`src/rtl/hex_ascii_serializer.sv`:
```
// hex_ascii_serializer: streams a word as ASCII hex digits, MS nibble first.
// Define HEX_PREFIX_EN to emit a "0x" prefix ahead of every word.
module hex_ascii_serializer #(
  parameter int DATA_W = 32
) (
  input  logic              CLK,
  input  logic              RST,
  input  logic              IN_VALID,
  output logic              IN_READY,
  input  logic [DATA_W-1:0] IN_DATA,
  input  logic              IN_LOWER,
  output logic              OUT_VALID,
  input  logic              OUT_READY,
  output logic [7:0]        OUT_CHAR,
  output logic              OUT_LAST
);

  localparam int NIBBLES = DATA_W / 4;
  localparam int CW = $clog2(NIBBLES) + 1;
  localparam logic [CW-1:0] LAST_CNT = CW'(NIBBLES - 1);

  if ((DATA_W % 4) != 0 || DATA_W < 4) begin : g_bad_w
    $error("DATA_W must be a multiple of 4 and >= 4");
  end

`ifdef HEX_PREFIX_EN
  typedef enum logic [1:0] {IDLE, PREFIX0, PREFIX1, DIGITS} state_t;
`else
  typedef enum logic {IDLE, DIGITS} state_t;
`endif

  state_t            state_q, state_d;
  logic [DATA_W-1:0] data_q, data_d;
  logic              lower_q, lower_d;
  logic [CW-1:0]     cnt_q, cnt_d;
  logic [3:0]        nib;
  logic [7:0]        digit;
  logic              last;

  // Word is shifted left so the digit on show is always the top nibble
  assign nib   = data_q[DATA_W-1 -: 4];
  assign digit = (nib < 4'd10) ? (8'h30 + {4'h0, nib})
               : ((lower_q ? 8'h57 : 8'h37) + {4'h0, nib});
  assign last  = (cnt_q == LAST_CNT);

  always_ff @(posedge CLK) begin
    if (RST) begin
      state_q <= IDLE;
      data_q  <= '0;
      lower_q <= 1'b0;
      cnt_q   <= '0;
    end else begin
      state_q <= state_d;
      data_q  <= data_d;
      lower_q <= lower_d;
      cnt_q   <= cnt_d;
    end
  end

  always_comb begin
    state_d   = state_q;
    data_d    = data_q;
    lower_d   = lower_q;
    cnt_d     = cnt_q;
    IN_READY  = 1'b0;
    OUT_VALID = 1'b0;
    OUT_CHAR  = 8'h00;
    OUT_LAST  = 1'b0;
    case (state_q)
      IDLE: begin
        IN_READY = 1'b1;
        if (IN_VALID) begin
          data_d  = IN_DATA;
          lower_d = IN_LOWER;
          cnt_d   = '0;
`ifdef HEX_PREFIX_EN
          state_d = PREFIX0;
`else
          state_d = DIGITS;
`endif
        end
      end
`ifdef HEX_PREFIX_EN
      PREFIX0: begin
        OUT_VALID = 1'b1;
        OUT_CHAR  = 8'h30;
        if (OUT_READY) state_d = PREFIX1;
      end
      PREFIX1: begin
        OUT_VALID = 1'b1;
        OUT_CHAR  = 8'h78;
        if (OUT_READY) state_d = DIGITS;
      end
`endif
      DIGITS: begin
        OUT_VALID = 1'b1;
        OUT_CHAR  = digit;
        OUT_LAST  = last;
        if (OUT_READY) begin
          if (last) begin
            state_d = IDLE;
          end else begin
            cnt_d  = cnt_q + 1'b1;
            data_d = data_q << 4;
          end
        end
      end
      default: state_d = IDLE;
    endcase
  end

endmodule

```
`config.mk`:
```
export PLATFORM = ihp-sg13g2
export DESIGN_NAME = hex_ascii_serializer
export DESIGN_NICKNAME = d
export VERILOG_FILES = /design/src/rtl/hex_ascii_serializer.sv
export SDC_FILE = /design/constraint.sdc
export NUM_CORES = 1
export LEC_CHECK = 0
export CELL_PAD_IN_SITES_DETAIL_PLACEMENT = 2
export CELL_PAD_IN_SITES_GLOBAL_PLACEMENT = 2
export CORE_ASPECT_RATIO = 1.5
export CORE_MARGIN = 25
export CORE_UTILIZATION = 43
export CTS_CLUSTER_SIZE = 5
export DETAILED_ROUTE_END_ITERATION = 12
export DONT_BUFFER_PORTS = 1
export GPL_TIMING_DRIVEN = 0
export PLACE_DENSITY_LB_ADDON = 0.1
export SYNTH_ARGS = -nofsm -noshare
export SYNTH_HDL_FRONTEND = slang
export SYNTH_SLANG_ARGS = --single-unit
```
`constraint.sdc`:
```
create_clock -name CLK -period 1.7 [get_ports CLK]
set_input_delay 0.085 -clock CLK [delete_from_list [all_inputs] [get_ports CLK]]
set_output_delay 0.085 -clock CLK [all_outputs]
set_load 0.02 [all_outputs]
```
# After elaboration in Yosys (flattened, before gate mapping)
# Cells that the tools add are included.
# word_totals
reg_bits	38
in_bits	37
output_inout_bits	11
word_cells	33
# op_classes
addsub	3
magnitude_cmp	1
eq_ne	4
n_mux	18
bitwise	1
reduce_logical	2
# ops
cell	count
32-bit 2-to-1 mux	3
32-bit one-hot mux with 2 select lines	1
8-bit 2-to-1 mux	2
4-bit 2-to-1 mux	3
7-bit by 4-bit adder with 8-bit output	1
4-bit one-hot mux with 2 select lines	1
6-bit by 4-bit adder with 7-bit output, first input constant	1
7-bit 2-to-1 mux	1
1-bit 2-to-1 mux	6
2-bit inequality test, second input constant	3
4-bit by 1-bit adder with 4-bit output, second input constant	1
4-bit by 3-bit == test with 1-bit output, second input constant	1
4-bit < comparator, second input constant	1
3-bit AND reduction	1
1-bit one-hot mux with 2 select lines	1
2-bit AND reduction	1
1-bit inverter	1

# Depth between registers and ports, before layout
# Gate-level depths: netlist (run 1).
# logic_depth
ltp_word	4
depth_mapped	6
ltp_nobuf	4

# Worst setup path before layout (run 1)
# No wires, ideal clock.
# synth_timing
kind	register -> register
from	register state_q
to	register data_q[10]
setup_time_ps	139
arrival_ps	980
t_required_ps	1561
path_slack_ps	581
path_stages_with_launch	7
path_buffers	2
period_less_slack_ps	1119
path_cell_list	dfrbpq_1 -> buf_2 -> inv_1 -> nand2_2 -> nand2_2 -> buf_4 -> a221oi_1
# synth_between
elab_chain_len	3
elab_cells_between_ends	6
cone_classes	3 x eq/ne; 1 x mux; 1 x bitwise; 1 x reduce/logical
# synth_lines
element	line_no	text
from (decl)	32	state_t state_q, state_d;
from (signal assigned)	53	state_q <= state_d;
1-bit inverter (no source line)	-	
2-bit inequality test (no source line)	-	
3-bit AND reduction (no source line)	-	
to (signal assigned)	54	data_q <= data_d;
to (decl)	33	logic [DATA_W-1:0] data_q, data_d;
# Several ways; a longest one is shown, not always the timed one.
# A chain may end at the register's enable or synchronous reset.

# Worst setup path in the final report (run 1)
# layout_timing
from	register cnt_q[0]
to	register data_q[11]
# layout_between
elab_chain_len	3
# layout_lines
element	line_no	text
from (decl)	35	logic [CW-1:0] cnt_q, cnt_d;
from (signal assigned)	56	cnt_q <= cnt_d;
4-bit by 3-bit == test with 1-bit output	44	assign last = (cnt_q == LAST_CNT);
2-bit inequality test (no source line)	-	
3-bit AND reduction (no source line)	-	
# Every way passes these cells.

==> results of run 1 <==
## path summary, 6_finish.rpt
path / startpoint / to / slack [ns] / cells after the start
max reg2reg: cnt_q[0] / data_q[11] / 0.13 / 9
max: cnt_q[0] / data_q[11] / 0.13 / 9
min reg2reg: lower_q / lower_q / 0.31 / 2
min: RST / cnt_q[2] / 0.02 / 3
## critical path, stage by stage, from the launching register on
cell      delay [ns]
dfrbpq_1        0.24
nand3_1         0.15
o21ai_1         0.15
buf_2           0.12
buf_2           0.12
nand2_2         0.08
buf_2           0.14
buf_4           0.10
buf_1           0.15
a221oi_1        0.18
## layout by cell type (no fill, tap or decap)
cell,instances
nor2_1,31
a22oi_1,1
dlygate4sd3_1,6
tielo,1
buf_2,7
nor2b_1,1
nor4_1,2
a21oi_1,8
or4_1,1
xor2_1,1
nand4_1,1
inv_4,1
nand2b_1,28
dfrbpq_2,1
and3_1,1
nand2_1,8
tiehi,38
nor3_1,7
o21ai_1,35
buf_4,11
inv_1,9
and2_1,2
a221oi_1,28
dfrbpq_1,37
nand2_2,2
buf_1,36
nand3_1,6
## metrics by stage
step / utilization (%) / hold WS, ns / cells / TNS (ns)
2_1_floorplan: - / 0.1908 / 270 / 0
3_3_place_gp: 48.14 / 0.1980 / 270 / 0
3_5_place_dp: 50.09 / 0.2025 / 292 / -3.903
4_1_cts: 53.21 / 0.007742 / 310 / 0
5_1_grt: 53.29 / 0.01220 / 310 / -0.003381
6_report: 53.29 / 0.02223 / 310 / 0
## what timing repair did
| action | CTS | global route |
|---|---|---|
| setup buffers | 1 | 0 |
| resized for setup | 4 | 4 |
| pin swaps | 1 | 0 |
| endpoints found under the hold margin | 6 | 0 |
| hold buffers | 6 | 0 |
| setup endpoints to repair | 20 | 16 |
## area by class of cell
cell class / instances / area (um2)
sequential: 38 / 1863
buffer: 22 / 177.8
timing repair buffer: 29 / 274.0
clock buffer: 9 / 130.6
clock inverter: 2 / 10.89
tie: 39 / 283.0
inverter: 8 / 48.99
fill: 549 / 3834
multi-input combinational: 163 / 1586
## power groups by stage
stage / registers (W) / logic (W) / clock network, W
after floorplan: 0.00133 / 0.000169 / 0
after global placement: 0.00134 / 0.000211 / 0
after detailed placement: 0.00134 / 0.000236 / 0
after CTS: 0.00132 / 0.000248 / 0.000420
after global routing: 0.00133 / 0.000285 / 0.000461
final: 0.00133 / 0.000253 / 0.000411
## cell families (layout without fill, tap and decap cells)
| family | after synthesis | after routing | share of synthesized area, % |
|---|---|---|---|
| AOI/OAI and AO/OA | 72 | 72 | 21.92 |
| DFF | 38 | 38 | 50.54 |
| xor gates and xnor gates | 1 | 1 | 0.3941 |
| and+or+nand+nor | 90 | 90 | 20.74 |
| other | 2 | 39 | 0.3941 |
| buffers and inverters | 30 | 70 | 6.010 |
## flip-flops by register name, summed over array words and instances, names as in the netlist
name	count
data_q	32
lower_q	1
cnt_q	4
state_q	1
## routing by layer
layer | up-vias | global-route usage [%] | wire length [um]
Metal2 | 871 | 20.31 | 6096
Metal4 | 0 | 0 | 111
Metal1 | 979 | - | -
Metal5 | - | 0 | 0
Metal3 | 34 | 9.217 | 3801
==> run metrics, run 1 <==
status=finished clean; CP Data Arrival Time=1.66 ns; H-Tree Depth=3; hold crit path type=input pin to flop; first-pass GRT wire length=15.47 mm; CTS Sinks=38; Hold Violations, Final=0; final WL=10.01 mm; First-pass DRT Iterations=4; Startpoint Class=flop; Area after DPL=4111 um2; row count=29; CTS tree=done; CTS root buffer=buf_4; crit path kind=flop to flop; Reg power frac=66.6%; die width=125.6 um; count of final setup violators=0; cell count after synthesis=233; period utilization=92.49%; tap cells=0; Place WS=-0.2580 ns; Post-Syn Area=roughly 3700 um2; Synth Flop Type=dfrbpq_1; Worst-Margin Slew=0.4380 ns; register bit total from synthesis=38; maximum clock path buffer count=2; RePlAce Congestion=0.4971; Overflow after GRT=0; Core Area=8208 um2; Power, Total=between 0.0015 and 0.002 W; vias per cell=6.077; Commonest cells post-synth=dfrbpq_1 (38), o21ai_1 (35), nor2_1 (31); DRC errors left=0; top cell type's share of synthesized area=50.54%; clock share of power=~21%; DP HPWL=7.663 mm; CTS clock-pin slew for the worst setup and hold paths=0.04 ns; worst skew pair latency=0.23 ns; drt initial violations=128; area added between synthesis and finish=18.77%; Max VDD drop=3676 uV; PortBufs=0; fin crit period=1.572 ns; Die H=163.4 um; dominant cell type by area after synthesis=dfrbpq_1; most common cell in the netlist=dfrbpq_1; leakage=246.2 nW; nets=around 350; Final Slew Violations=0; initial antenna violation count=0; post-synthesis sequential area ratio=50.54%; Peak Freq=roughly 0.64 GHz; syn avg cell area=15.81 um2; Total GRT Usage=about 7.0%; cell internal pwr=roughly 0.0016 W; Worst EP required=1.78 ns; Final ANT Viol Nets=0; Switch Pwr=between 0.0003 and 0.0004 W; vias in the first global route=2074; total number of vias=1884; drt wl/cell=between 30 and 40 um; Initial Util=about 45%; antenna cells=0; total CTS buffers=9; Ys Warns=1; final instance area=approximately 4400 um2; crit end category=flop; Power per Cell Area=454.7 nW/um2; largest net degree at the start of global routing=9; Setup WS post-layout=0.1276 ns; max-fanout violation count=0; share of cells above drive strength 1=7.097%; Die ar.=20510 um2; Synth area leaders=dfrbpq_1 (51%), a221oi_1 (11%), o21ai_1 (8.6%); Cell variety after synth=24; boundary pin count=48; switch share=roughly 20%; top fanout value on the critical path=8; Clock Skews=0.005086 ns; slew margin rel.=about 83%; Max-Cap Viols=0; power share of the combinational group=12.7%
Power figures use the tool's default switching activity.
==> run 2, diff against run 1 <==
--- a/config.mk
+++ b/config.mk
@@ -14,6 +14,7 @@
 export DETAILED_ROUTE_END_ITERATION = 12
 export DONT_BUFFER_PORTS = 1
 export GPL_TIMING_DRIVEN = 0
+export HOLD_SLACK_MARGIN = 0.1
 export PLACE_DENSITY_LB_ADDON = 0.1
 export SYNTH_ARGS = -nofsm -noshare
 export SYNTH_HDL_FRONTEND = slang
==> run 2 against run 1 <==
Effect of this change:
- cell count is 10% higher
- fmax increased by 0.65%
- worst setup slack improved by 0.010 ns
- via count up 15%
- worst hold slack better by 0.12 ns
- wire length increased by 12%
- core utilization is 6.2 points higher
- flip-flop and latch count unchanged
- combinational power rose by 23%
- clock-buffer cell count unchanged
- critical endpoint is now data_q[14]
- largest cell class unchanged
- highest routed layer is now Metal5
==> run metrics, run 2 (synthesis results as in run 1) <==
CTS Sinks=38 (unchanged); Worst EP required=1.77 ns (was 1.78 ns); Max-Cap Viols=0 (unchanged); CP Data Arrival Time=1.64 ns (was 1.66 ns); vias per cell=6.343 (was 6.077); status=finished clean (unchanged); leakage=229.8 nW (was 246.2 nW); crit end category=flop (unchanged); CTS clock-pin slew for the worst setup and hold paths=0.04 ns (about the same); Most flops, register=data_q (unchanged); final WL=11.20 mm (was 10.01 mm); Placed Cells=292 (unchanged); tap cells=0 (unchanged); Die H=163.4 um (unchanged); final instance area=4883 um2 (was 4375 um2); Startpoint Class=flop (unchanged); die width=125.6 um (unchanged); Final ANT Viol Nets=0 (unchanged); drt wl/cell=32.84 um (was 32.29 um); Power per Cell Area=419.9 nW/um2 (was 454.7 nW/um2); max FFs per register=32 (unchanged); Die ar.=20510 um2 (unchanged); GR Metal3 Demand/Resource=10.03% (was 9.217%); fin crit period=1.562 ns (was 1.572 ns); Peak Freq=0.6401 GHz (was 0.6360 GHz); Clock Skews=0.004060 ns (was 0.005086 ns); First-pass DRT Iterations=4 (unchanged); Final Slew Violations=0 (unchanged); total number of vias=2163 (was 1884); nets=378 (was 347); GRT Metal2 Usage=22.44% (was 20.31%); Initial Util=44.87% (unchanged); share of cells above drive strength 1=6.745% (was 7.097%); H-Tree Depth=3 (unchanged); largest net degree at the start of global routing=9 (unchanged); count of final setup violators=0 (unchanged); maximum clock path buffer count=2 (unchanged); Core Area=8208 um2 (unchanged); slew margin rel.=82.65% (was 82.53%); Total GRT Usage=7.760% (was 7.035%); total CTS buffers=9 (unchanged); Area after DPL=4111 um2 (unchanged); first-pass GRT wire length=17.22 mm (was 15.47 mm); GR Util Metal4=0.1374% (was 0%); CTS root buffer=buf_4 (unchanged); crit path kind=flop to flop (unchanged); # fillers=506 (was 549); worst skew pair latency=0.23 ns (about the same); CTS tree=done (unchanged); PortBufs=0 (unchanged); RSZ-0062 raised after global routing=false; largest registers=data_q: 32 flops, cnt_q: 4 flops (unchanged); Overflow after GRT=0 (unchanged); Max VDD drop=3092 uV (was 3676 uV); row count=29 (unchanged); commonest non-fill, non-tap cell in the layout=tiehi (unchanged); initial antenna violation count=0 (unchanged); DP HPWL=7.663 mm (unchanged); drt initial violations=169 (was 128); antenna cells=0 (unchanged); commonest non-fill, non-tap cells in the layout=tiehi (38), dfrbpq_1 (37), dlygate4sd3_1 (37) (was tiehi (38), dfrbpq_1 (37), buf_1 (36)); hold crit path type=input pin to flop (unchanged); max-fanout violation count=0 (unchanged); GRT Max-Usage Layer=Metal2 (unchanged); DRC errors left=0 (unchanged); Worst-Margin Slew=0.4351 ns (was 0.4380 ns); top fanout value on the critical path=8 (unchanged); Hold Violations, Final=0 (unchanged); area added between synthesis and finish=32.56% (was 18.77%); Post-Layout Cell Count=341 (was 310); boundary pin count=48 (unchanged); vias in the first global route=2346 (was 2074); RePlAce Congestion=0.4971 (unchanged); period utilization=91.90% (was 92.49%)
-- run 2: layout make-up --
class | instances | area, um2 | share of cell area (%)
flip-flops and latches | 38 | 1863 | 38.16
clock inverters | 2 | 10.89 | 0.2230
clock buffers | 9 | 130.6 | 2.676
repair buffers | 60 | 782.0 | 16.02
multi-input cells | 163 | 1586 | 32.48
inverters | 8 | 48.99 | 1.003
tie cells | 39 | 283.0 | 5.797
plain buffers | 22 | 177.8 | 3.642
-- run 2: layer usage --
metal | up-vias | routed length, um
Metal4 | 5 | 351
Metal2 | 1064 | 6647
Metal1 | 1043 | -
Metal5 | - | 19
Metal3 | 51 | 4182
-- run 2: repair_timing --
action / in CTS / in global routing
hold buffers: 37 / 0
setup buffers: 1 / 0
endpoints found under the setup margin: 20 / 16
pin swaps: 1 / 1
resized for setup: 4 / 5
endpoints found under the hold margin: 38 / 0
-- run 2: power breakdown --
| part | total (W) | internal (W) | switching, W |
|---|---|---|---|
| clock network | 0.000412 | 0.000198 | 0.000214 |
| logic | 0.000312 | 0.000141 | 0.000171 |
| registers | 0.00133 | 0.00129 | 0.0000320 |
| total | 0.00205 | 0.00163 | 0.000417 |
-- run 2: worst paths after layout --
path / start / end / slack, ns / cells after the start
hold reg to reg: lower_q / lower_q / 0.32 / 2
setup / recovery: state_q / data_q[14] / 0.14 / 10
setup reg to reg: state_q / data_q[14] / 0.14 / 10
hold / removal: OUT_READY / cnt_q[2] / 0.14 / 3
-- run 2: worst max-delay path: stages (launching register included) --
cell	delay, ns
dfrbpq_2	0.23
buf_2	0.11
buf_2	0.13
inv_4	0.09
nand2_2	0.06
buf_2	0.14
nand2_2	0.08
buf_2	0.15
buf_4	0.10
buf_2	0.12
a221oi_1	0.19
-- run 2: metrics by stage --
step / setup WS, ns / hold slack [ns] / utilization (%) / power (W) / TNS (ns)
6_report: 0.1377 / 0.1413 / 59.48 / 0.002050 / 0
2_1_floorplan: 0.5812 / 0.1908 / - / 0.001495 / 0
3_5_place_dp: -0.2580 / 0.2025 / 50.09 / 0.001574 / -3.903
3_3_place_gp: 0.2211 / 0.1980 / 48.14 / 0.001547 / 0
5_1_grt: 0.01976 / 0.1370 / 59.48 / 0.002127 / 0
4_1_cts: 0.009785 / 0.1011 / 59.37 / 0.002041 / 0
==> run 3, diff against run 2 <==
--- a/config.mk
+++ b/config.mk
@@ -5,11 +5,12 @@
 export SDC_FILE = /design/constraint.sdc
 export NUM_CORES = 1
 export LEC_CHECK = 0
+export ABC_AREA = 1
 export CELL_PAD_IN_SITES_DETAIL_PLACEMENT = 2
 export CELL_PAD_IN_SITES_GLOBAL_PLACEMENT = 2
 export CORE_ASPECT_RATIO = 1.5
 export CORE_MARGIN = 25
-export CORE_UTILIZATION = 43
+export CORE_UTILIZATION = 41
 export CTS_CLUSTER_SIZE = 5
 export DETAILED_ROUTE_END_ITERATION = 12
 export DONT_BUFFER_PORTS = 1
==> constraint.sdc (replaced) <==
create_clock -name CLK -period 1.5 [get_ports CLK]
set_input_delay 0.075 -clock CLK [delete_from_list [all_inputs] [get_ports CLK]]
set_output_delay 0.075 -clock CLK [all_outputs]
set_load 0.02 [all_outputs]
==> run 3 against run 2 <==
Effect of this change:
- cell count increased by 13%
- critical path depth decreased by 4
- sequential share of layout area decreased by 4.5 points
- largest cell class is now multi-input combinational cells
- power increased by 21%
- clock power increased by 14%
- highest routed layer unchanged
- critical endpoint is now OUT_CHAR[1]
==> run metrics, run 3 <==
count of final setup violators=0 (unchanged); vias in the first global route=2251 (was 2346); tap cells=0 (unchanged); Clock Skews=0.004928 ns (was 0.004060 ns); status=finished clean (unchanged); clock share of power=18.9% (was 20.1%); Multi-input gate area=2166 um2 (was 1586 um2); Ys Warns=1 (unchanged); Reg power frac=60.9% (was 64.7%); row count=33 (was 29); Setup WS post-layout=0.06746 ns (was 0.1377 ns); share of cells above drive strength 1=36.20% (was 6.745%); die width=135.9 um (was 125.6 um); antenna cells=0 (unchanged); initial antenna violation count=0 (unchanged); Initial Util=42.59% (was 44.87%); DRC errors left=0 (unchanged); slew margin rel.=88.71% (was 82.65%); max-fanout violation count=0 (unchanged); CTS clock-pin slew for the worst setup and hold paths=0.04 ns (about the same); Final Slew Violations=0 (unchanged); Post-Syn Area=4540 um2 (was 3683 um2); first-pass GRT wire length=16.25 mm (was 17.22 mm); Placed Cells=345 (was 292); total CTS buffers=9 (unchanged); CTS root buffer=buf_4 (unchanged); worst hold slack=0.1054 ns (was 0.1413 ns); leakage=346.7 nW (was 229.8 nW); Most flops, register=data_q (unchanged); max FFs per register=32 (unchanged); register area=1863 um2 (unchanged); register bit total from synthesis=38 (unchanged); Max VDD drop=4259 uV (was 3092 uV); vias per cell=5.198 (was 6.343); syn avg cell area=15.55 um2 (was 15.81 um2); # fillers=699 (was 506); worst skew pair latency=0.23 ns (about the same); post-synthesis sequential area ratio=41.01% (was 50.54%); top cell type's share of synthesized area=41.01% (was 50.54%); RePlAce Congestion=0.4733 (was 0.4971); Die ar.=24310 um2 (was 20510 um2); Max-Cap Viols=0 (unchanged); boundary pin count=48 (unchanged); period utilization=around 96%; Switch Pwr=0.0005549 W (was 0.0004175 W); Overflow after GRT=0 (unchanged); switch share=22.32% (was 20.36%); maximum clock path buffer count=2 (unchanged); Peak Freq=0.6981 GHz; Power, Total=0.002487 W (was 0.002050 W); total number of vias=1996 (was 2163); largest net degree at the start of global routing=9 (unchanged); Synth area leaders=dfrbpq_1 (41%), nand2_2 (15%), nor2_2 (9.6%) (was dfrbpq_1 (51%), a221oi_1 (11%), o21ai_1 (8.6%)); largest registers=data_q: 32 flops, cnt_q: 4 flops (unchanged); drt wl/cell=27.78 um (was 32.84 um); Final ANT Viol Nets=0 (unchanged); crit path kind=flop to primary output (was flop to flop); Power per Cell Area=448.6 nW/um2 (was 419.9 nW/um2); Total GRT Usage=6.300% (was 7.760%); commonest non-fill, non-tap cells in the layout=nand2_2 (62), nor2_2 (41), tiehi (38) (was tiehi (38), dfrbpq_1 (37), dlygate4sd3_1 (37)); top fanout value on the critical path=8 (unchanged); power share of the combinational group=20.2% (was 15.2%); CTS Sinks=38 (unchanged); crit end category=primary output (was flop); Die H=178.9 um (was 163.4 um); H-Tree Depth=3 (unchanged); CTS tree=done (unchanged); Cell variety after synth=25 (was 24); Core Area=10660 um2 (was 8208 um2); final WL=10.67 mm (was 11.20 mm); area added between synthesis and finish=22.10% (was 32.56%); Worst EP required=1.42 ns (was 1.77 ns); nets=421 (was 378); Startpoint Class=flop (unchanged); drt initial violations=74 (was 169); fin crit period=1.433 ns; most common cell in the netlist=nand2_2 (was dfrbpq_1); Hold Violations, Final=0 (unchanged); cell count after synthesis=292 (was 233); commonest non-fill, non-tap cell in the layout=nand2_2 (was tiehi); dominant cell type by area after synthesis=dfrbpq_1 (unchanged); Commonest cells post-synth=nand2_2 (62), nor2_2 (40), dfrbpq_1 (38) (was dfrbpq_1 (38), o21ai_1 (35), nor2_1 (31)); cell internal pwr=0.001931 W (was 0.001632 W); Synth Flop Type=dfrbpq_1 (unchanged); CP Data Arrival Time=1.36 ns (was 1.64 ns); PortBufs=0 (unchanged); Place WS=-0.1705 ns (was -0.2580 ns); First-pass DRT Iterations=4 (unchanged); hold crit path type=input pin to flop (unchanged); Worst-Margin Slew=0.2831 ns (was 0.4351 ns); DP HPWL=8.222 mm (was 7.663 mm); Post-Layout Cell Count=384 (was 341)
==> run 3: cell count changes after synthesis, sizes merged, moves of 5 or more <==
| cell | change |
|---|---|
| nor2 | +33 |
| nor3 | -6 |
| nand2 | +61 |
| a221oi | -28 |
| nor2b | +28 |
| o21ai | -32 |
| inv | +6 |
| nand2b | -26 |
| buf | -5 |
| a21oi | +31 |
==> run 3: worst paths after layout <==
check / startpoint / to / slack [ns] / cells after the start
max: state_q / OUT_CHAR[1] / 0.07 / 6
min: IN_DATA[24] / data_q[24] / 0.11 / 5
max reg2reg: state_q / data_q[9] / 0.14 / 10
min reg2reg: cnt_q[3] / cnt_q[3] / 0.28 / 2
==> run 3: cell families after synthesis <==
| family | synth area share [%] |
|---|---|
| other | 0.3197 |
| and+or+nand+nor | 38.05 |
| AOI/OAI and AO/OA | 8.913 |
| muxes | 0.3997 |
| buffers and inverters | 11.31 |
| DFF | 41.01 |
==> run 3: per-stage QoR <==
stage	utilization [%]	TNS, ns	area (um2)
after floorplan	-	0	4808
after global placement	45.11	0	4808
after detailed placement	46.20	-3.932	4924
after CTS	50.97	0	5432
after global routing	52.01	-0.03427	5543
final	52.01	0	5543
==> run 3: worst max-delay path: stages (launching register included) <==
cell and delay, ns:
dfrbpq_2 0.24, buf_8 0.10, buf_2 0.15, buf_8 0.11, buf_2 0.14, nand2_1 0.13, o21ai_1 0.26
==> run 3: per-layer routing <==
layer / global-route usage (%) / vias to the layer above / wire (um)
Metal3: 8.372 / 18 / 3795
Metal4: 0.3810 / 2 / 194
Metal2: 17.52 / 889 / 6670
Metal5: 0 / - / 6
Metal1: - / 1087 / -
==> run 3: area by class of cell <==
cell class | count | share of cell area (%)
multi-input combinational | 220 | 39.08
sequential | 38 | 33.62
timing repair buffer | 44 | 10.38
buffer | 18 | 7.791
tie | 39 | 5.106
clock buffer | 9 | 2.357
inverter | 14 | 1.473
clock inverter | 2 | 0.1964
==> run 3: repair_timing <==
action                     in CTS  in global routing
setup buffers                   1                  0
hold endpoints to repair       22                  6
setup endpoints to repair      36                 16
pin swaps                       1                  1
hold buffers                   21                  6
resized for setup               8                  2
==> run 3: power by group through the flow <==
| stage | sequential [W] | clock (W) | combinational (W) |
|---|---|---|---|
| after floorplan | 0.00152 | 0 | 0.000357 |
| after global placement | 0.00153 | 0 | 0.000418 |
| after detailed placement | 0.00153 | 0 | 0.000450 |
| after CTS | 0.00151 | 0.000484 | 0.000494 |
| after global routing | 0.00152 | 0.000533 | 0.000553 |
| final | 0.00151 | 0.000470 | 0.000503 |
